This design was run with a modified .lib file in place of the original IHP SG13G2 PDK's. Gate delays, capacitances and power were changed (see the excerpt below), so these are not the results of the original IHP SG13G2. The PDK's .lef, .gds and wire RC files are unchanged.

==> config.mk <==
export PLATFORM = ihp-sg13g2
export DESIGN_NAME = exec_ctrl
export DESIGN_NICKNAME = d
export VERILOG_FILES = /design/src/rtl/exec_ctrl_pkg.sv /design/src/rtl/exec_ctrl_prog_mem.sv /design/src/rtl/exec_ctrl.sv
export SDC_FILE = /design/constraint.sdc
export NUM_CORES = 1
export LEC_CHECK = 0
export BUFFER_PORTS_ARGS = -buffer_cell sg13g2_buf_2
export CELL_PAD_IN_SITES_DETAIL_PLACEMENT = 1
export CELL_PAD_IN_SITES_GLOBAL_PLACEMENT = 1
export CORE_ASPECT_RATIO = 1.5
export CORE_MARGIN = 20
export CORE_UTILIZATION = 40
export DETAILED_ROUTE_END_ITERATION = 10
export GPL_TIMING_DRIVEN = 0
export LIB_FILES = /design/modified/sg13g2_stdcell_typ_1p20V_25C.lib
export PLACE_DENSITY_LB_ADDON = 0.1
export SYNTH_ARGS = -nofsm -noshare
export SYNTH_HDL_FRONTEND = slang
export SYNTH_SLANG_ARGS = --single-unit
==> constraint.sdc <==
create_clock -name clock -period 1.95 [get_ports clock]
set_input_delay 0.0975 -clock clock [delete_from_list [all_inputs] [get_ports clock]]
set_output_delay 0.0975 -clock clock [all_outputs]
set_load 0.02 [all_outputs]
==> src/rtl/exec_ctrl_pkg.sv <==
// Shared types for the execution controller.
//   cmd_op_t     : host command encoding (3 bits)
//   ctrl_state_t : controller FSM states
//   op_ready()   : which commands the controller can take in a given state
//   sat_inc()    : saturating increment for the executed-instruction counter
package exec_ctrl_pkg;

    typedef enum logic [2:0] {
        OP_NOP       = 3'd0,
        OP_WRITE     = 3'd1,
        OP_RUN       = 3'd2,
        OP_HALT      = 3'd3,
        OP_STEP      = 3'd4,
        OP_SET_BP    = 3'd5,
        OP_CLR_BP    = 3'd6,
        OP_RESET_CPU = 3'd7
    } cmd_op_t;

    typedef enum logic [1:0] {
        S_HALT   = 2'd0,
        S_RUN    = 2'd1,
        S_STEP   = 2'd2,
        S_CPURST = 2'd3
    } ctrl_state_t;

    localparam int CNT_W = 16;
    localparam logic [CNT_W-1:0] CNT_MAX = '1;

    // While running, only commands that cannot disturb the executing program
    // are taken; everything else stalls until the CPU is halted.
    function automatic logic op_ready(input ctrl_state_t st, input cmd_op_t op);
        logic ok;
        case (st)
            S_HALT:  ok = 1'b1;
            S_RUN:   ok = (op == OP_NOP) || (op == OP_HALT) ||
                          (op == OP_SET_BP) || (op == OP_CLR_BP);
            default: ok = 1'b0;
        endcase
        return ok;
    endfunction

    function automatic logic [CNT_W-1:0] sat_inc(input logic [CNT_W-1:0] v);
        return (v == CNT_MAX) ? v : v + 1'b1;
    endfunction

endpackage

==> src/rtl/exec_ctrl_prog_mem.sv <==
// Program memory: DEPTH x DATA_W, one synchronous write port, one
// asynchronous read port. Contents are deliberately not reset.
//   clock : write clock
//   we    : write enable
//   waddr : write address
//   wdata : write data
//   raddr : read address
//   rdata : mem[raddr], combinational
module exec_ctrl_prog_mem #(
    parameter int ADDR_W = 4,
    parameter int DATA_W = 8
) (
    input  logic              clock,
    input  logic              we,
    input  logic [ADDR_W-1:0] waddr,
    input  logic [DATA_W-1:0] wdata,
    input  logic [ADDR_W-1:0] raddr,
    output logic [DATA_W-1:0] rdata
);

    localparam int DEPTH = 1 << ADDR_W;

    logic [DATA_W-1:0] mem_q [DEPTH];

    always_ff @(posedge clock) begin
        if (we) begin
            mem_q[waddr] <= wdata;
        end
    end

    assign rdata = mem_q[raddr];

endmodule

==> src/rtl/exec_ctrl.sv <==
// Execution controller for the 4-bit CPU. Owns the program memory and its
// fetch port, and paces the CPU with a one-cycle clock-enable pulse and an
// active-low CPU reset. A host command port loads programs and provides
// run / halt / single-step / breakpoint control.
//   clock, reset          : single clock, synchronous active-high reset
//   cpu_addr / cpu_data   : CPU fetch port (async read of program memory)
//   cpu_en                : CPU executes one instruction in each cycle it is high
//   cpu_rst_n             : active-low CPU reset
//   cmd_valid/ready/op/addr/data : host command port
//   running, bp_hit       : status (bp_hit is sticky)
//   instr_cnt             : number of cpu_en pulses, saturating
//   dbg_state             : current FSM state (ctrl_state_t encoding)
//
// Command handshake: a command transfers on a rising edge where cmd_valid
// and cmd_ready are both high. cmd_ready depends only on the FSM state and
// cmd_op, never on cmd_valid, so the host may hold a command until taken.
module exec_ctrl
    import exec_ctrl_pkg::*;
#(
    parameter int ADDR_W     = 4,
    parameter int DATA_W     = 8,
    parameter int RUN_DIV    = 4,
    parameter int RST_CYCLES = 2
) (
    input  logic              clock,
    input  logic              reset,
    input  logic [ADDR_W-1:0] cpu_addr,
    output logic [DATA_W-1:0] cpu_data,
    output logic              cpu_en,
    output logic              cpu_rst_n,
    input  logic              cmd_valid,
    output logic              cmd_ready,
    input  logic [2:0]        cmd_op,
    input  logic [ADDR_W-1:0] cmd_addr,
    input  logic [DATA_W-1:0] cmd_data,
    output logic              running,
    output logic              bp_hit,
    output logic [15:0]       instr_cnt,
    output logic [1:0]        dbg_state
);

    localparam int DIV_W = (RUN_DIV > 2) ? $clog2(RUN_DIV) : 1;
    localparam int RST_W = $clog2(RST_CYCLES + 1);
    localparam logic [DIV_W-1:0] DIV_LAST = DIV_W'(RUN_DIV - 1);
    localparam logic [RST_W-1:0] RST_LAST = RST_W'(RST_CYCLES - 1);

    ctrl_state_t       state_q, state_d;
    logic [DIV_W-1:0]  div_cnt_q, div_cnt_d;
    logic [RST_W-1:0]  rst_cnt_q, rst_cnt_d;
    logic              skip_bp_q, skip_bp_d;
    logic              bp_en_q, bp_en_d;
    logic [ADDR_W-1:0] bp_addr_q, bp_addr_d;
    logic              bp_hit_q, bp_hit_d;
    logic              cpu_en_q, cpu_en_d;
    logic              cpu_rst_n_q, cpu_rst_n_d;
    logic              running_q, running_d;
    logic [CNT_W-1:0]  instr_cnt_q, instr_cnt_d;

    cmd_op_t op;
    logic    cmd_fire;
    logic    halt_fire;
    logic    div_last;
    logic    bp_match;
    logic    rst_last;

    assign op        = cmd_op_t'(cmd_op);
    assign cmd_fire  = cmd_valid && cmd_ready;
    assign halt_fire = cmd_fire && (op == OP_HALT);
    assign div_last  = (state_q == S_RUN) && (div_cnt_q == DIV_LAST);
    // skip_bp lets a run resumed at the breakpoint address execute that
    // instruction instead of stopping again immediately.
    assign bp_match  = bp_en_q && !skip_bp_q && (cpu_addr == bp_addr_q);
    assign rst_last  = (rst_cnt_q == RST_LAST);

    exec_ctrl_prog_mem #(
        .ADDR_W (ADDR_W),
        .DATA_W (DATA_W)
    ) u_prog_mem (
        .clock (clock),
        .we    (cmd_fire && (op == OP_WRITE)),
        .waddr (cmd_addr),
        .wdata (cmd_data),
        .raddr (cpu_addr),
        .rdata (cpu_data)
    );

    // State register (all controller flops).
    always_ff @(posedge clock) begin
        if (reset) begin
            state_q     <= S_CPURST;
            div_cnt_q   <= '0;
            rst_cnt_q   <= '0;
            skip_bp_q   <= 1'b0;
            bp_en_q     <= 1'b0;
            bp_addr_q   <= '0;
            bp_hit_q    <= 1'b0;
            cpu_en_q    <= 1'b0;
            cpu_rst_n_q <= 1'b0;
            running_q   <= 1'b0;
            instr_cnt_q <= '0;
        end else begin
            state_q     <= state_d;
            div_cnt_q   <= div_cnt_d;
            rst_cnt_q   <= rst_cnt_d;
            skip_bp_q   <= skip_bp_d;
            bp_en_q     <= bp_en_d;
            bp_addr_q   <= bp_addr_d;
            bp_hit_q    <= bp_hit_d;
            cpu_en_q    <= cpu_en_d;
            cpu_rst_n_q <= cpu_rst_n_d;
            running_q   <= running_d;
            instr_cnt_q <= instr_cnt_d;
        end
    end

    // Next-state logic.
    always_comb begin
        state_d = state_q;
        case (state_q)
            S_HALT: begin
                if (cmd_fire) begin
                    case (op)
                        OP_RUN:       state_d = S_RUN;
                        OP_STEP:      state_d = S_STEP;
                        OP_RESET_CPU: state_d = S_CPURST;
                        default:      state_d = S_HALT;
                    endcase
                end
            end
            S_RUN: begin
                // A host HALT and a breakpoint both stop before the pulse.
                if (halt_fire || (div_last && bp_match)) begin
                    state_d = S_HALT;
                end
            end
            S_STEP:   state_d = S_HALT;
            S_CPURST: if (rst_last) state_d = S_HALT;
            default:  state_d = S_HALT;
        endcase
    end

    // Datapath: divider, reset counter, breakpoint, pulse and counter.
    always_comb begin
        div_cnt_d   = '0;
        rst_cnt_d   = '0;
        cpu_en_d    = 1'b0;
        skip_bp_d   = skip_bp_q;
        bp_en_d     = bp_en_q;
        bp_addr_d   = bp_addr_q;
        bp_hit_d    = bp_hit_q;
        instr_cnt_d = cpu_en_q ? sat_inc(instr_cnt_q) : instr_cnt_q;

        if ((state_q == S_RUN) && (state_d == S_RUN)) begin
            div_cnt_d = div_last ? '0 : div_cnt_q + 1'b1;
        end
        if ((state_q == S_CPURST) && (state_d == S_CPURST)) begin
            rst_cnt_d = rst_cnt_q + 1'b1;
        end

        case (state_q)
            S_HALT: begin
                if (cmd_fire) begin
                    case (op)
                        OP_RUN: begin
                            skip_bp_d = 1'b1;
                            bp_hit_d  = 1'b0;
                        end
                        OP_STEP:      cpu_en_d    = 1'b1;
                        OP_RESET_CPU: instr_cnt_d = '0;
                        default: ;
                    endcase
                end
            end
            S_RUN: begin
                if (div_last && !halt_fire) begin
                    if (bp_match) begin
                        bp_hit_d = 1'b1;
                    end else begin
                        cpu_en_d  = 1'b1;
                        skip_bp_d = 1'b0;
                    end
                end
            end
            default: ;
        endcase

        if (cmd_fire && (op == OP_SET_BP)) begin
            bp_addr_d = cmd_addr;
            bp_en_d   = 1'b1;
        end
        if (cmd_fire && (op == OP_CLR_BP)) begin
            bp_en_d  = 1'b0;
            bp_hit_d = 1'b0;
        end

        cpu_rst_n_d = (state_d != S_CPURST);
        running_d   = (state_d == S_RUN);
    end

    // Outputs.
    always_comb begin
        cmd_ready = op_ready(state_q, op);
        cpu_en    = cpu_en_q;
        cpu_rst_n = cpu_rst_n_q;
        running   = running_q;
        bp_hit    = bp_hit_q;
        instr_cnt = instr_cnt_q;
        dbg_state = state_q;
    end

endmodule
==> ihp-sg13g2_excerpts/config.mk <==
# Some lines of ihp-sg13g2/config.mk
# A value set with ?= is a default, which the design's own settings replace.
export DONT_USE_CELLS += \
sg13g2_lgcp_1 \
sg13g2_sighold \
sg13g2_slgcp_1 \
sg13g2_dfrbp_2
export IO_PLACER_V ?= Metal2
export IO_PLACER_H ?= Metal3
export CORE_MARGIN ?= 17.5
export PLACE_DENSITY ?= 0.65
export MIN_ROUTING_LAYER    ?= Metal2
export MAX_ROUTING_LAYER    ?= Metal5
==> ihp-sg13g2_excerpts/tech.lef <==
# Some lines of ihp-sg13g2/lef/sg13g2_tech.lef
LAYER Metal1
  TYPE ROUTING ;
  DIRECTION HORIZONTAL ;
  PITCH 0.42 ;
  WIDTH 0.16 ;
END Metal1
LAYER Metal2
  TYPE ROUTING ;
  DIRECTION VERTICAL ;
  PITCH 0.48 ;
  WIDTH 0.20 ;
END Metal2
LAYER Metal3
  TYPE ROUTING ;
  DIRECTION HORIZONTAL ;
  PITCH 0.42 ;
  WIDTH 0.20 ;
END Metal3
LAYER Metal4
  TYPE ROUTING ;
  DIRECTION VERTICAL ;
  PITCH 0.48 ;
  WIDTH 0.20 ;
END Metal4
LAYER Metal5
  TYPE ROUTING ;
  DIRECTION HORIZONTAL ;
  PITCH 0.42 ;
  WIDTH 0.20 ;
END Metal5
# Some lines of ihp-sg13g2/lef/sg13g2_stdcell.lef
SITE CoreSite
  CLASS CORE ;
  SIZE 0.48 BY 3.78 ;
END CoreSite
==> ihp-sg13g2_excerpts/setRC.tcl <==
# Some lines of ihp-sg13g2/setRC.tcl
# Resistance in kohm and capacitance in pF, per um of wire. Final timing uses extracted values instead.
set_layer_rc -layer Metal2 -resistance 2.53519E-03 -capacitance 1.69121E-04
set_layer_rc -layer Metal3 -resistance 1.54329E-03 -capacitance 1.82832E-04
set_layer_rc -layer Metal4 -resistance 6.31424E-04 -capacitance 1.66454E-04
set_layer_rc -layer Metal5 -resistance 6.84051E-04 -capacitance 8.57431E-05
set_wire_rc -signal -resistance 2.07259E-03 -capacitance 1.73072E-04
set_wire_rc -clock -resistance 2.48603E-03 -capacitance 1.44812E-04
==> ihp-sg13g2_excerpts/modified/cells.lib <==
/* modified .lib (not the original values) */
/* An excerpt, not the whole library; the values are the modified ones that the flow read. It holds,
   for a selection of cell families, the type with the most total area after synthesis of the first
   run. Some cells of the worst setup path after synthesis of the first run are included. Some of
   that path's arcs have their delay table, with only the index points near the path's slews and
   loads. Further tables are examples, with their first few index points only. Everything else is
   left out. */
/* /design/modified/sg13g2_stdcell_typ_1p20V_25C.lib (modified) */
library (sg13g2_stdcell_typ_1p20V_25C) {
  delay_model : table_lookup;
  capacitive_load_unit (1,pf);
  leakage_power_unit : "1pW";
  time_unit : "1ns";
  voltage_unit : "1V";
  input_threshold_pct_fall : 50;
  input_threshold_pct_rise : 50;
  nom_voltage : 1.2;
  output_threshold_pct_fall : 50;
  output_threshold_pct_rise : 50;
  slew_lower_threshold_pct_fall : 20;
  slew_lower_threshold_pct_rise : 20;
  slew_upper_threshold_pct_fall : 80;
  slew_upper_threshold_pct_rise : 80;
  power_lut_template (POWER_7x7ds1) {
    variable_1 : input_transition_time;
    variable_2 : total_output_net_capacitance;
  }
  lu_table_template (TIMING_DELAY_7x7ds1) {
    variable_1 : input_net_transition;
    variable_2 : total_output_net_capacitance;
  }
  power_lut_template (passive_POWER_7x1ds1) {
    variable_1 : input_transition_time;
  }
  cell (sg13g2_a21oi_1) {
    area : 9.072;
    cell_leakage_power : 222.085;
    pin (Y) {
      direction : "output";
      function : "!((A1*A2)+B1)";
      timing () {
        related_pin : "A1";
        timing_sense : negative_unate;
        timing_type : combinational;
        cell_rise (TIMING_DELAY_7x7ds1) {
          index_1 ("0.0186, 0.0966, 0.174");
          index_2 ("0.001, 0.0234, 0.039");
          values ( \
            "0.0530085, 0.201934, 0.303672", \
            "0.082092, 0.238613, 0.340829", \
            "0.0980124, 0.269451, 0.372968" \
          );
        }
      }
    }
    pin (A1) {
      direction : "input";
      capacitance : 0.00244128;
    }
    pin (A2) {
      direction : "input";
      capacitance : 0.00247009;
    }
    pin (B1) {
      direction : "input";
      capacitance : 0.00233141;
    }
  }
  cell (sg13g2_and4_1) {
    area : 14.5152;
    cell_leakage_power : 215.711;
    pin (X) {
      direction : "output";
      function : "(A*B*C*D)";
      timing () {
        related_pin : "D";
        timing_sense : positive_unate;
        timing_type : combinational;
        cell_rise (TIMING_DELAY_7x7ds1) {
          index_1 ("0.0186, 0.0966, 0.174, 0.3294");
          index_2 ("0.001, 0.0234");
          values ( \
            "0.168999, 0.269243", \
            "0.202819, 0.303526", \
            "0.227658, 0.329631", \
            "0.265845, 0.371099" \
          );
        }
      }
    }
    pin (A) {
      direction : "input";
      capacitance : 0.00255935;
    }
    pin (B) {
      direction : "input";
      capacitance : 0.00269545;
    }
    pin (C) {
      direction : "input";
      capacitance : 0.00269049;
    }
    pin (D) {
      direction : "input";
      capacitance : 0.00269908;
    }
  }
  cell (sg13g2_buf_1) {
    area : 7.2576;
    cell_leakage_power : 300.062;
    pin (X) {
      direction : "output";
      function : "A";
      timing () {
        related_pin : "A";
        timing_sense : positive_unate;
        timing_type : combinational;
        cell_rise (TIMING_DELAY_7x7ds1) {
          index_1 ("0.0186, 0.0966, 0.174");
          index_2 ("0.001, 0.0234");
          values ( \
            "0.0750484, 0.174126", \
            "0.125291, 0.225334", \
            "0.15672, 0.257876" \
          );
        }
      }
      internal_power () {
        related_pin : "A";
        rise_power (POWER_7x7ds1) {
          index_1 ("0.0186, 0.0966, 0.174");
          index_2 ("0.001, 0.0234");
          values ( \
            "0.00754303, 0.00808423", \
            "0.00718483, 0.00762843", \
            "0.00723497, 0.00756039" \
          );
        }
      }
    }
    pin (A) {
      direction : "input";
      capacitance : 0.00167491;
    }
  }
  cell (sg13g2_dfrbpq_1) {
    area : 48.9888;
    cell_leakage_power : 1332.45;
    pin (Q) {
      direction : "output";
      function : "IQ";
      timing () {
        related_pin : "CLK";
        timing_sense : non_unate;
        timing_type : rising_edge;
        cell_rise (TIMING_DELAY_7x7ds1) {
          index_1 ("0.0186, 0.0966");
          index_2 ("0.001, 0.0234");
          values ( \
            "0.254789, 0.361136", \
            "0.316029, 0.423314" \
          );
        }
      }
    }
    pin (CLK) {
      direction : "input";
      capacitance : 0.00271429;
      internal_power () {
        rise_power (passive_POWER_7x1ds1) {
          index_1 ("0.0186, 0.0966");
          values ( \
            "0.0122619, 0.0118332" \
          );
        }
      }
    }
    pin (D) {
      direction : "input";
      capacitance : 0.00139123;
    }
    pin (RESET_B) {
      direction : "input";
      capacitance : 0.00498493;
    }
    ff (IQ,IQN) {
      clear : "RESET_B'";
      clocked_on : "CLK";
      next_state : "D";
    }
  }
  cell (sg13g2_inv_1) {
    area : 5.4432;
    cell_leakage_power : 158.768;
    pin (Y) {
      direction : "output";
      function : "!(A)";
      timing () {
        related_pin : "A";
        timing_sense : negative_unate;
        timing_type : combinational;
        cell_rise (TIMING_DELAY_7x7ds1) {
          index_1 ("0.0186, 0.0966, 0.174");
          index_2 ("0.001, 0.0234");
          values ( \
            "0.0298188, 0.123101", \
            "0.0577584, 0.1847", \
            "0.071716, 0.233493" \
          );
        }
      }
    }
    pin (A) {
      direction : "input";
      capacitance : 0.00243733;
    }
  }
  cell (sg13g2_mux2_1) {
    area : 18.144;
    cell_leakage_power : 470.507;
    pin (X) {
      direction : "output";
      function : "(!S*A0)+(S*A1)";
      timing () {
        related_pin : "A0";
        timing_sense : positive_unate;
        timing_type : combinational;
        cell_rise (TIMING_DELAY_7x7ds1) {
          index_1 ("0.0186, 0.0966");
          index_2 ("0.001, 0.0234, 0.039");
          values ( \
            "0.122087, 0.231219, 0.299815", \
            "0.176967, 0.286613, 0.355359" \
          );
        }
      }
      internal_power () {
        related_pin : "S";
        rise_power (POWER_7x7ds1) {
          index_1 ("0.0186, 0.0966, 0.174");
          index_2 ("0.001, 0.0234, 0.039");
          values ( \
            "0.00771525, 0.00803876, 0.00806214", \
            "0.00763762, 0.00794472, 0.00799436", \
            "0.0076111, 0.00785802, 0.00791038" \
          );
        }
      }
    }
    pin (A0) {
      direction : "input";
      capacitance : 0.00205761;
    }
    pin (A1) {
      direction : "input";
      capacitance : 0.00213461;
    }
    pin (S) {
      direction : "input";
      capacitance : 0.00373723;
    }
  }
  cell (sg13g2_nand2_1) {
    area : 7.2576;
    cell_leakage_power : 167.366;
    pin (Y) {
      direction : "output";
      function : "!(A*B)";
      timing () {
        related_pin : "A";
        timing_sense : negative_unate;
        timing_type : combinational;
        cell_fall (TIMING_DELAY_7x7ds1) {
          index_1 ("0.0966, 0.174, 0.3294");
          index_2 ("0.001, 0.0234, 0.039");
          values ( \
            "0.0524019, 0.163943, 0.227875", \
            "0.065115, 0.199186, 0.267488", \
            "0.0825007, 0.254583, 0.334711" \
          );
        }
      }
    }
    pin (A) {
      direction : "input";
      capacitance : 0.0023376;
    }
    pin (B) {
      direction : "input";
      capacitance : 0.00241228;
    }
  }
  cell (sg13g2_nor2_1) {
    area : 7.2576;
    cell_leakage_power : 160.042;
    pin (Y) {
      direction : "output";
      function : "!(A+B)";
    }
    pin (A) {
      direction : "input";
      capacitance : 0.0026758;
    }
    pin (B) {
      direction : "input";
      capacitance : 0.00256877;
    }
  }
  cell (sg13g2_nor3_1) {
    area : 9.072;
    pin (Y) {
      direction : "output";
      function : "!(A+B+C)";
      timing () {
        related_pin : "C";
        timing_sense : negative_unate;
        timing_type : combinational;
        cell_fall (TIMING_DELAY_7x7ds1) {
          index_1 ("0.0186, 0.0966");
          index_2 ("0.001, 0.0234");
          values ( \
            "0.0248187, 0.0762393", \
            "0.0493203, 0.124221" \
          );
        }
      }
    }
    pin (A) {
      direction : "input";
      capacitance : 0.00264966;
    }
    pin (B) {
      direction : "input";
      capacitance : 0.00265959;
    }
    pin (C) {
      direction : "input";
      capacitance : 0.00255091;
    }
  }
  cell (sg13g2_nor4_2) {
    area : 21.7728;
    pin (Y) {
      direction : "output";
      function : "!(A+B+C+D)";
      timing () {
        related_pin : "B";
        timing_sense : negative_unate;
        timing_type : combinational;
        cell_rise (TIMING_DELAY_7x7ds1) {
          index_1 ("0.0186, 0.0966");
          index_2 ("0.001, 0.0468");
          values ( \
            "0.110658, 0.396457", \
            "0.137043, 0.424224" \
          );
        }
      }
    }
    pin (A) {
      direction : "input";
      capacitance : 0.00506781;
    }
    pin (B) {
      direction : "input";
      capacitance : 0.0050311;
    }
    pin (C) {
      direction : "input";
      capacitance : 0.00499141;
    }
    pin (D) {
      direction : "input";
      capacitance : 0.00486989;
    }
  }
  cell (sg13g2_o21ai_1) {
    area : 9.072;
    cell_leakage_power : 177.296;
    pin (Y) {
      direction : "output";
      function : "!((A1+A2)*B1)";
      timing () {
        related_pin : "A1";
        timing_sense : negative_unate;
        timing_type : combinational;
        cell_rise (TIMING_DELAY_7x7ds1) {
          index_1 ("0.0186, 0.0966, 0.174");
          index_2 ("0.001, 0.0234, 0.039");
          values ( \
            "0.0675099, 0.225863, 0.334294", \
            "0.0963018, 0.258592, 0.367309", \
            "0.115023, 0.286603, 0.395717" \
          );
        }
      }
    }
    pin (A1) {
      direction : "input";
      capacitance : 0.00279839;
    }
    pin (A2) {
      direction : "input";
      capacitance : 0.0027727;
    }
    pin (B1) {
      direction : "input";
      capacitance : 0.00266399;
    }
  }
  cell (sg13g2_or3_1) {
    area : 12.7008;
    cell_leakage_power : 243.846;
    pin (X) {
      direction : "output";
      function : "(A+B+C)";
      timing () {
        related_pin : "A";
        timing_sense : positive_unate;
        timing_type : combinational;
        cell_rise (TIMING_DELAY_7x7ds1) {
          index_1 ("0.0186, 0.0966");
          index_2 ("0.001, 0.0234, 0.039");
          values ( \
            "0.0664931, 0.136163, 0.181184", \
            "0.108605, 0.178681, 0.223661" \
          );
        }
      }
    }
    pin (A) {
      direction : "input";
      capacitance : 0.00228292;
    }
    pin (B) {
      direction : "input";
      capacitance : 0.00222431;
    }
    pin (C) {
      direction : "input";
      capacitance : 0.00211471;
    }
  }
  cell (sg13g2_tiehi) {
    area : 7.2576;
    cell_leakage_power : 135.875;
    pin (L_HI) {
      direction : "output";
      function : "1";
    }
  }
  cell (sg13g2_xnor2_1) {
    area : 14.5152;
    cell_leakage_power : 286.307;
    pin (Y) {
      direction : "output";
      function : "!(A^B)";
      timing () {
        related_pin : "A";
        timing_sense : non_unate;
        timing_type : combinational;
        cell_rise (TIMING_DELAY_7x7ds1) {
          index_1 ("0.0186, 0.0966, 0.174");
          index_2 ("0.001, 0.0234");
          values ( \
            "0.0848579, 0.290807", \
            "0.127823, 0.340989", \
            "0.154514, 0.384333" \
          );
        }
      }
    }
    pin (A) {
      direction : "input";
      capacitance : 0.00460987;
    }
    pin (B) {
      direction : "input";
      capacitance : 0.00417241;
    }
  }
}
Results with the modified .lib:
**Cells and area after synthesis of the first run, for the excerpt's cell types**

Cells by type:

| cell type | number | area (um^2) |
|---|---|---|
| dfrbpq_1 | 160 | 7838.2 |
| mux2_1 | 128 | 2322.4 |
| buf_1 | 37 | 268.5 |
| a21oi_1 | 21 | 190.5 |
| nor2_1 | 22 | 159.7 |
| nand2_1 | 19 | 137.9 |
| xnor2_1 | 7 | 101.6 |
| nor3_1 | 10 | 90.7 |
| o21ai_1 | 10 | 90.7 |
| and4_1 | 4 | 58.1 |
| nor4_2 | 2 | 43.5 |
| inv_1 | 7 | 38.1 |
| or3_1 | 2 | 25.4 |
| tiehi | 1 | 7.3 |
| types not in the excerpt (20) | 115 | 2375.0 |
| all cells | 545 | 13747.7 |

**Cell delays on the worst setup path before layout of the first run**

Ideal clock, no wire load.

- Path type: flip-flop to flip-flop
- Clock arrival at the launching flip-flop: 0.0000 ns

Arc by arc:

| cell type | arc | edges | input transition (ns) | load capacitance (pF) | cell delay (ns) |
|---|---|---|---|---|---|
| dfrbpq_1 | CLK -> Q | rise -> rise | 0.0000 | 0.0217 | 0.3382 |
| buf_1 | A -> X | rise -> rise | 0.1574 | 0.0139 | 0.2082 |
| nand2_1 | A -> Y | rise -> fall | 0.1044 | 0.0077 | 0.0879 |
| nor4_2 | B -> Y | fall -> rise | 0.0770 | 0.0180 | 0.2372 |
| and4_1 | D -> X | rise -> rise | 0.2293 | 0.0017 | 0.2445 |
| buf_1 | A -> X | rise -> rise | 0.0457 | 0.0132 | 0.1466 |
| and4_1 | D -> X | rise -> rise | 0.0963 | 0.0026 | 0.2100 |
| nor3_1 | C -> Y | rise -> fall | 0.0498 | 0.0014 | 0.0357 |

- Data arrival time: 1.5083 ns
- Required time: 1.7479 ns
- Slack: 0.2396 ns

Results with the modified .lib:
==> impl_results.md, run 1 <==
* Status: complete, but fails checks
* Violated checks: fanout limit
* Top delay family on crit path: multiplexers
* Slowest cell delay on critical path at 0.38 ns
* 1st-iter DRT viols at around 190
* Final setup viols at 0
* Row count at a little under 60
* Yosys Warn Count at 1
* Worst path required time at about 1.9 ns
* Clk_skew at roughly 0.0062 ns
* Mapped Cells at between 500 and 600
* Register area share after synthesis at between 50 and 60%
* Final Max Tran Viols at 0
* CTS buffer count at between 40 and 50
* Die Y-Extent at approximately 270 um
* GP Congestion at 0.474
* Crit Path Category: flip-flop to primary output
* Worst-margin pin slew at around 0.53 ns
* Most common cell on crit path: mux4_1
* Slew HR at about four fifths
* Final WL at slightly below 30000 um
* Clk sinks at 160
* Fin crit period at 1.88 ns
* Final Hold Viols at 0
* Total Nets Final at about 860
* P_sw at around 1200 uW
* Final HPWL DP at between 20000 and 25000 um
* Fin crit share at a little over nine tenths
* Max clock buf depth at 3
* Vias at between 4000 and 5000
* Logic pwr share at between 4 and 5%
* Chip Width at around 190 um
* Sequential Power Share at between 50% and 60%
* Highest Signal Layer: Metal5
* Most common cell after layout, fill and taps aside: tiehi
* Hold Crit Class: input port to flip-flop
* Routed length on Metal2 at 17600 um
* Root buf cell: buf_8
* Max Cap Violations at 0
* Vias/cell at around 5.8
* Mapped cell area at 13700 um^2
* Commonest non-fill, non-tap cells in the layout: tiehi (160), dfrbpq_1 (153), mux2_1 (128)
* Critical path startpoint category: flip-flop
* Gr ovfl total at 0
* Vias in the first global route at approximately 5300
* Cell Area, Placed at about 15000 um^2
* Largest net degree at the start of global routing at 17
* Post-layout util at about half
* Wire length on Metal3 at 11400 um
* Max-fanout violation count at 1
* CTS tree: done
* Io pins at 53
* First-pass GRT wire length at between 40000 and 50000 um
* Worst-skew pair later-pin latency at around 0.54 ns
* Clock Power Share at a little over two fifths
* Critical path's slowest cell: mux4_1
* RSZ-0062 raised after global routing: true
* First-pass DRT Iterations at 4
* Core Region at 33700 um^2
* CP Capture Type: primary output
* Clock transition at path regs at 0.04 ns
* Die area at between 50000 and 60000 um^2
* Routed length per instance at about 36 um
* Final setup TNS at 0 ns
* Synth-to-Final Area Change at 27.5%
* Number of diodes at 0
* Power Dens Cells at 551 nW/um^2
* Cell variety after synth at 34
* Design Area, Final at roughly 18000 um^2
* IR drop worst, VDD at 3990 uV
* Sw Share at roughly an eighth
* Internal Pwr Total at 8450 uW
* Worst-path cell chain: mux4_1 -> mux4_1 -> buf_8
* DR WL Metal4 at 593 um
* Syn Area/Cell at ~25 um^2
* P_leak at 2.52 uW
* Power Total at approximately 9700 uW
* CP max FO at 2
* Share of cells above drive strength 1 at 15.5%
* Starting Density at between 40% and 50%
* H-tree depth at 5
* Flops & latches, synth at between 150 and 200
* WP buf/inv at 1
* Fmax at between 500 and 600 MHz
* Drc violations at 0
* Num tapcells at 0
* WP data arrival at approximately 1.8 ns
* Number of port buffers at 34
* Antenna Nets Post-Route at 0
* Initial antenna violation count at 0
* Total track usage at approximately 8%
## cells in the mapped netlist (all sizes together)
| library cell | n | share of area [%] |
|---|---|---|
| buf | 58 | 3.9 |
| or4 | 1 | 0.11 |
| xor2 | 7 | 0.74 |
| and3 | 1 | 0.092 |
| mux2 | 128 | 17 |
| a22oi | 1 | 0.079 |
| and4 | 4 | 0.42 |
| dfrbpq | 160 | 57 |
| nand2b | 7 | 0.50 |
| nor3 | 10 | 0.66 |
| nand3b | 4 | 0.37 |
| mux4 | 40 | 11 |
| and2 | 5 | 0.33 |
| a221oi | 1 | 0.11 |
| a21o | 4 | 0.37 |
| o21ai | 10 | 0.66 |
| tiehi | 1 | 0.053 |
| nor4 | 3 | 0.40 |
| nand4 | 4 | 0.32 |
| nand2 | 19 | 1.0 |
| or3 | 2 | 0.18 |
| inv | 8 | 0.33 |
| nor2b | 5 | 0.33 |
| a21oi | 21 | 1.4 |
| nand3 | 11 | 0.73 |
| or2 | 1 | 0.066 |
| nor2 | 22 | 1.2 |
| xnor2 | 7 | 0.74 |
## area by class of cell
cell class / instances / area (um^2)
Sequential cell: 160 / 7850
Inverter: 8 / 45.4
Fill cell: 2032 / 16200
Timing Repair Buffer: 82 / 929
Buffer: 56 / 720
Clock buffer: 49 / 1500
Tie cell: 160 / 1160
Multi-Input combinational cell: 318 / 5320
## through the flow
stage | std cells | setup slack [ns] | hold WS (ns)
finish | 833 | 0.0742 | 0.0152
floorplan | 704 | 0.240 | 0.234
CTS | 822 | 0.000594 | 0.00965
global placement | 738 | -0.302 | 0.371
detailed placement | 757 | -0.763 | 0.377
global route | 833 | -0.0644 | 0.0172
## layer usage
| metal | GRT usage (%) | vias up |
|---|---|---|
| Metal5 | 0 | - |
| Metal4 | 0.103 | 2 |
| Metal3 | 10.8 | 49 |
| Metal2 | 21.8 | 2232 |
| Metal1 | - | 2571 |
## logic make-up after synthesis
logic type	after synthesis	synth area share (%)
and+or+nand+nor	99	6.66
other	1	0.0528
xor gates and xnor gates	14	1.48
buffers and inverters	66	4.21
AOI/OAI and AO/OA	37	2.60
DFF	160	57.0
muxes	168	28.0
## power by group through the flow
| stage | Clock [uW] | Sequential [uW] | Combinational, uW |
|---|---|---|---|
| after floorplan | 0 | 5110 | 243 |
| after global placement | 0 | 5110 | 339 |
| after detailed placement | 0 | 5110 | 362 |
| after CTS | 4250 | 5040 | 401 |
| after global routing | 4390 | 5060 | 431 |
| final | 4200 | 5060 | 397 |
## registers in the layout (all words and copies together) (netlist names)
register,count
u_prog_mem.mem_q,128
instr_cnt,16
bp_addr_q,4
dbg_state,2
div_cnt_q,2
rst_cnt_q,2
bp_en_q,1
bp_hit,1
cpu_en,1
cpu_rst_n,1
running,1
skip_bp_q,1
## final timing paths
check | startpoint | endpoint | slack, ns | cells past startpoint
worst max-delay path | u_prog_mem.mem_q[4][0] | cpu_data[0] | 0.07 | 3
worst min register to register | rst_cnt_q[0] | rst_cnt_q[0] | 0.43 | 1
worst max register to register | dbg_state[0] | instr_cnt[7] | 0.18 | 6
worst min-delay path | cmd_data[1] | u_prog_mem.mem_q[4][1] | 0.02 | 2
## repair_timing
item                                    4_1_cts  5_1_grt
hold buffers                                 16        0
endpoints found under the setup margin       68      130
gates resized for setup                      29       29
pin swaps                                     1        5
setup buffers                                 0       13
hold endpoints to repair                     31        0
(Power assumes the default switching activity.)
==> run 2, diff against run 1 <==
CAP_MARGIN = 30   (was unset)
PLACE_DENSITY = 0.73   (was unset)
PLACE_DENSITY_LB_ADDON = unset   (was 0.1)
SYNTH_HIERARCHICAL = 1   (was unset)
Results with the modified .lib:
==> impl_results.md, run 2 <==
* Status: complete, but fails checks
* Violated checks: fanout limit
* Vias in the first global route at 5649
* Share of cells above drive strength 1 at between 20% and 30%
* Most common cell after layout, fill and taps aside: tiehi
* Starting Density at 41.0%
* Clk sinks at 160
* Area contributors post-synth: dfrbpq_1 (55%), mux2_1 (16%), mux4_1 (8.5%)
* Critical path's slowest cell: dfrbpq_2
* Fmax at roughly 540 MHz
* Top delay family on crit path: simple AND/OR/NAND/NOR gates
* Post-layout util at 51.2%
* Synth-to-Final Area Change at 24.9%
* Final Hold Viols at 0
* Final setup TNS at 0 ns
* P_leak at 2.68 uW
* Largest reg by FF count: u_prog_mem/mem_q
* Slew HR at about 80%
* Final worst slack at between 0.1 and 0.15 ns
* 1st-iter DRT viols at 193
* DR WL Metal4 at roughly 480 um
* Die area at 52800 um^2
* Commonest non-fill, non-tap cells in the layout: tiehi (160), dfrbpq_1 (158), mux2_1 (124)
* Most numerous cell in the Yosys netlist: dfrbpq_1
* Total track usage at a little over 7%
* Largest area contributor in the netlist: dfrbpq_1
* Main synth FF type: dfrbpq_1
* Post-synth top area share at 54.7%
* Vias at between 5000 and 6000
* Max Cap Violations at 0
* Num tapcells at 0
* Routed length on Metal2 at between 15000 and 20000 um
* Root buf cell: buf_8
* Max reg flops at roughly 130
* Number of diodes at 0
* Mapped Cells at 561
* Gr ovfl total at 0
* Yosys Warn Count at 4
* Crit Path Category: flip-flop to flip-flop
* Worst-skew pair later-pin latency at 0.54 ns
* WP data arrival at between 2 and 2.5 ns
* Reg2Reg Depth at 8
* Syn Area/Cell at approximately 26 um^2
* CP max FO at 8
* Fin crit period at ~1.8 ns
* Hold Slack at around 0.043 ns
* Max-fanout violation count at 1
* CP Capture Type: flip-flop
* Final setup viols at 0
* WP depth at 8
* Most common cell on crit path: buf_8
* Routed length per instance at around 33 um
* Row count at 60
* Flops & latches, synth at 160
* Final HPWL DP at 20800 um
* Cell variety after synth at 34
* Wire length on Metal3 at ~10000 um
* H-tree depth at 5
* CTS buffer count at between 40 and 50
* Slowest cell delay on critical path at slightly above 0.3 ns
* Initial antenna violation count at 0
* Power Dens Cells at approximately 550 nW/um^2
* Total Nets Final at ~870
* Die Y-Extent at around 270 um
* Setup WS pre-CTS at -0.187 ns
* Chip Width at between 150 and 200 um
* Worst path required time at between 2 and 2.5 ns
* CTS tree: done
* Hold Path Cell Cnt at 4
* First-pass DRT Iterations at 4
* Io pins at 53
* Final WL at about 28000 um
* Mapped cell area at around 14000 um^2
* Drc violations at 0
* GP Congestion at 0.506
* Final Max Tran Viols at 0
* Core Region at 34900 um^2
* Antenna Nets Post-Route at 0
* IR drop worst, VDD at between 6000 and 7000 uV
* Number of port buffers at 42
* Vias/cell at about 5.9
* Commonest cells in the synthesized netlist: dfrbpq_1 (160), mux2_1 (124), buf_8 (33), mux4_1 (32)
* Fin crit share at 94.6%
* Clk_skew at roughly 0.0057 ns
* Worst-margin pin slew at 0.543 ns
* WP buf/inv at 3
* Clock transition at path regs at 0.04 ns
* Largest net degree at the start of global routing at 17
* Fill cells at around 2100
* Critical path startpoint category: flip-flop
* Max clock buf depth at 3
* First-pass GRT wire length at about 42000 um
* Register area share after synthesis at around 55%
* Worst-path cell chain: buf_8 -> a21oi_2 -> and4_2 -> nand3b_1 -> buf_8 -> nor2_1 -> buf_8 -> mux2_2
* Hold Crit Class: input port to flip-flop
-- run 2: cell count changes after synthesis, sizes merged, moves of 6 or more --
cell / before / now
o21ai: 10 / 3
nor3: 10 / 23
a22oi: 1 / 16
and2: 5 / 11
nor4: 3 / 9
mux4: 40 / 32
-- run 2: cells by family (layout without fill, tap and decap cells) --
group / after synthesis / in the layout / share of synthesized area, %
other cells: 2 / 160 / 0.101
flops: 160 / 160 / 54.7
xor+xnor: 14 / 14 / 1.42
mux: 164 / 164 / 25.3
simple gates: 119 / 119 / 8.08
buf+inv: 60 / 191 / 7.32
compound gates: 42 / 42 / 2.99
-- run 2: cell type report --
| type | instances | area [um^2] | share of cell area [%] |
|---|---|---|---|
| inverter | 7 | 38.1 | 0.213 |
| clock buffer | 49 | 1500 | 8.41 |
| tie | 160 | 1160 | 6.49 |
| multi-input combinational | 339 | 5440 | 30.4 |
| sequential | 160 | 7840 | 43.8 |
| buffer | 53 | 1040 | 5.79 |
| timing repair buffer | 82 | 864 | 4.83 |
-- run 2: metal layers --
layer	share of wire (%)	track usage, %
Metal5	0	0
Metal4	1.7	0.0852
Metal3	37	9.67
Metal2	61	20.5
-- run 2: worst paths after layout --
kind,from,to,slack (ns)
hold / removal,cmd_op[1],skip_bp_q,0.04
setup reg to reg,dbg_state[0],u_prog_mem/mem_q[10][2],0.10
hold reg to reg,rst_cnt_q[1],rst_cnt_q[1],0.43
setup / recovery,dbg_state[0],u_prog_mem/mem_q[10][2],0.10
-- run 2: timing repair --
item	4_1_cts	5_1_grt
setup buffers	0	4
pin swaps	0	3
gates resized for setup	6	9
endpoints found under the hold margin	60	0
setup endpoints to repair	126	104
hold buffers	20	0
-- run 2: stage by stage --
stage | power, uW | instances | cell area (um^2)
finish | 9800 | 850 | 17900
global route | 10000 | 850 | 17900
CTS | 9820 | 846 | 17800
detailed placement | 5620 | 777 | 16000
global placement | 5580 | 761 | 15900
floorplan | 5480 | 719 | 15500
-- run 2: worst register-to-register path, stage by stage, from the launching register on --
cell and delay (ns):
dfrbpq_2 0.31, buf_8 0.12, a21oi_2 0.08, and4_2 0.26, nand3b_1 0.14, buf_8 0.17, nor2_1 0.10, buf_8 0.18
mux2_2 0.30
-- run 2: power by group --
group	total [uW]	internal [uW]	switching [uW]
clock network	4190	3210	972
logic	481	271	210
registers	5130	5090	39.9
==> run 3, diff against run 2 <==
PLACE_DENSITY = 0.62   (was 0.73)
SLEW_MARGIN = 20   (was unset)
Results with the modified .lib:
==> impl_results.md, run 3 (synthesized netlist as in run 2, its figures left out) <==
* Vias at approximately 5000
* Hold Path Cell Cnt at 3
* CTS tree: done
* Clk_skew at between 0.007 and 0.008 ns
* Core Region at roughly 35000 um^2
* Initial antenna violation count at 0
* Row count at 60
* Gr ovfl total at 0
* Worst-skew pair later-pin latency at ~0.54 ns
* Fin crit share at between 90% and 100%
* Hold Path End: bp_addr_q[1]
* Number of port buffers at 42
* Reg2Reg Depth at 8
* Vias in the first global route at about 5700
* Worst path required time at roughly 2.3 ns
* Drc violations at 0
* Largest net degree at the start of global routing at 17
* Chip Width at 194 um
* First-pass DRT Iterations at 6
* Reg-to-Reg Start: dbg_state[0]
* WP data arrival at around 2.2 ns
* Status: complete, but fails checks
* Max clock buf depth at 3
* Total Nets Final at roughly 880
* Fmax at around 530 MHz
* Final setup viols at 0
* Logic pwr share at 5.0%
* Largest reg by FF count: u_prog_mem/mem_q
* Io pins at 53
* Antenna Nets Post-Route at 0
* Clock transition at path regs at ~0.04 ns
* Power Total at 9810 uW
* Top delay family on crit path: buffers and inverters
* Most common cell on crit path: buf_8
* RSZ-0062 raised after global routing: true
* Post-layout util at roughly half
* Hold Slack at about 0.023 ns
* Vias/cell at 5.83
* Starting Density at between 40% and 50%
* Routed length per instance at roughly 32 um
* Final HPWL DP at 20500 um
* GP Congestion at roughly 0.51
* Die area at approximately 53000 um^2
* P_sw at ~1200 uW
* CP Capture Type: flip-flop
* Critical path's slowest cell: dlygate4sd3_1
* Share of cells above drive strength 1 at about a fifth
* Reg2reg end: u_prog_mem/mem_q[2][7]
* Critical path startpoint category: input port
* Clk sinks at between 150 and 200
* DR WL Metal4 at around 250 um
* Number of diodes at 0
* H-tree depth at 5
* Violated checks: fanout limit
* Most common cell after layout, fill and taps aside: tiehi
* Slew HR at ~80%
* Routed length on Metal2 at between 15000 and 20000 um
* Root buf cell: buf_8
* Total track usage at 7.05%
* Slowest cell delay on critical path at 0.54 ns
* Die Y-Extent at 272 um
* Sw Share at between 10% and 20%
* Final WL at about 27000 um
* Max Cap Violations at 0
* IR drop worst, VDD at about 5300 uV
* Commonest non-fill, non-tap cells in the layout: tiehi (160), dfrbpq_1 (158), mux2_1 (124)
* Max reg flops at 128
* CTS buffer count at 49
* P_leak at between 2 and 3 uW
* Reg2reg setup slack at roughly 0.1 ns
* Final Hold Viols at 0
* Internal Pwr Total at 8590 uW
* Fin crit period at about 1.9 ns
* 1st-iter DRT viols at about 180
* Final Max Tran Viols at 0
* Power Dens Cells at 548 nW/um^2
* Clock Power Share at a little over two fifths
* Hold_sp: cmd_addr[1]
* Sequential Power Share at a little over half
* Worst-path cell chain: dlygate4sd3_1 -> buf_4 -> xnor2_1 -> a21oi_2 -> and4_2 -> nand3b_1 -> buf_8 -> nor3_2 -> buf_8 -> mux2_1
* Worst-margin pin slew at approximately 0.44 ns
* CP max FO at 8
* Fin cells at between 800 and 900
* Num tapcells at 0
* First-pass GRT wire length at ~42000 um
* Synth-to-Final Area Change at 25.1%
* Crit Path Category: input port to flip-flop
* Placed cell count at 777
* Wire length on Metal3 at roughly 11000 um
* WP buf/inv at 4
* Max-fanout violation count at 1
* Hold Crit Class: input port to flip-flop
run 3: through the flow:
| stage | setup TNS, ns | worst slack (ns) | cell area, um^2 |
|---|---|---|---|
| after global placement | -3.37 | -0.0820 | 15900 |
| after detailed placement | -9.46 | -0.216 | 16000 |
| after global routing | -0.104 | -0.0214 | 17900 |
| after floorplan | 0 | 0.0536 | 15500 |
| after CTS | 0 | 0.0207 | 17800 |
| final | 0 | 0.0796 | 17900 |
run 3: cell type report:
type | count | area (um^2)
plain buffers | 53 | 1050
clock buffers | 49 | 1500
fillers | 2125 | 17000
inverters | 7 | 38.1
multi-input cells | 339 | 5450
flip-flops and latches | 160 | 7840
tie cells | 160 | 1160
repair buffers | 83 | 871
run 3: worst reg2reg max path, stage delays in order, from the launching register on:
cell and delay, ns:
dfrbpq_2 0.31, buf_8 0.13, a21oi_2 0.08, and4_2 0.25, nand3b_1 0.12, buf_8 0.16
nor3_2 0.14, buf_8 0.19, mux2_1 0.27
run 3: routing by layer:
layer / vias to the layer above / share of wire, % / track usage (%)
Metal3: 47 / 42 / 10.8
Metal1: 2640 / - / -
Metal2: 2272 / 57 / 18.2
Metal4: 0 / 0.91 / 0.0255
Metal5: - / 0 / 0
run 3: worst max path at each step:
| stage | endpoint | cells past startpoint | startpoint |
|---|---|---|---|
| 5_1_grt | u_prog_mem/mem_q[2][5] | 8 | dbg_state[0] |
| 3_3_place_gp | u_prog_mem/mem_q[0][5] | 9 | cmd_op[0] |
| 4_1_cts | cpu_data[1] | 8 | cpu_addr[0] |
| 3_5_place_dp | cpu_data[2] | 8 | cpu_addr[2] |
| 2_1_floorplan | u_prog_mem/mem_q[10][0] | 8 | dbg_state[0] |
| 6_report | u_prog_mem/mem_q[2][7] | 10 | cmd_op[1] |
run 3: power groups by stage:
stage          sequential (uW)  combinational (uW)  clock [uW]
6_report                  5130                 490        4190
2_1_floorplan             5190                 297           0
5_1_grt                   5140                 535        4400
3_3_place_gp              5190                 402           0
3_5_place_dp              5190                 428           0
4_1_cts                   5130                 468        4230
run 3: timing repair:
action / 4_1_cts / 5_1_grt
hold endpoints to repair: 61 / 0
hold buffers: 19 / 0
pin swaps: 0 / 3
setup endpoints to repair: 95 / 93
cloned: 0 / 0
setup buffers: 0 / 6
gates resized for setup: 8 / 10
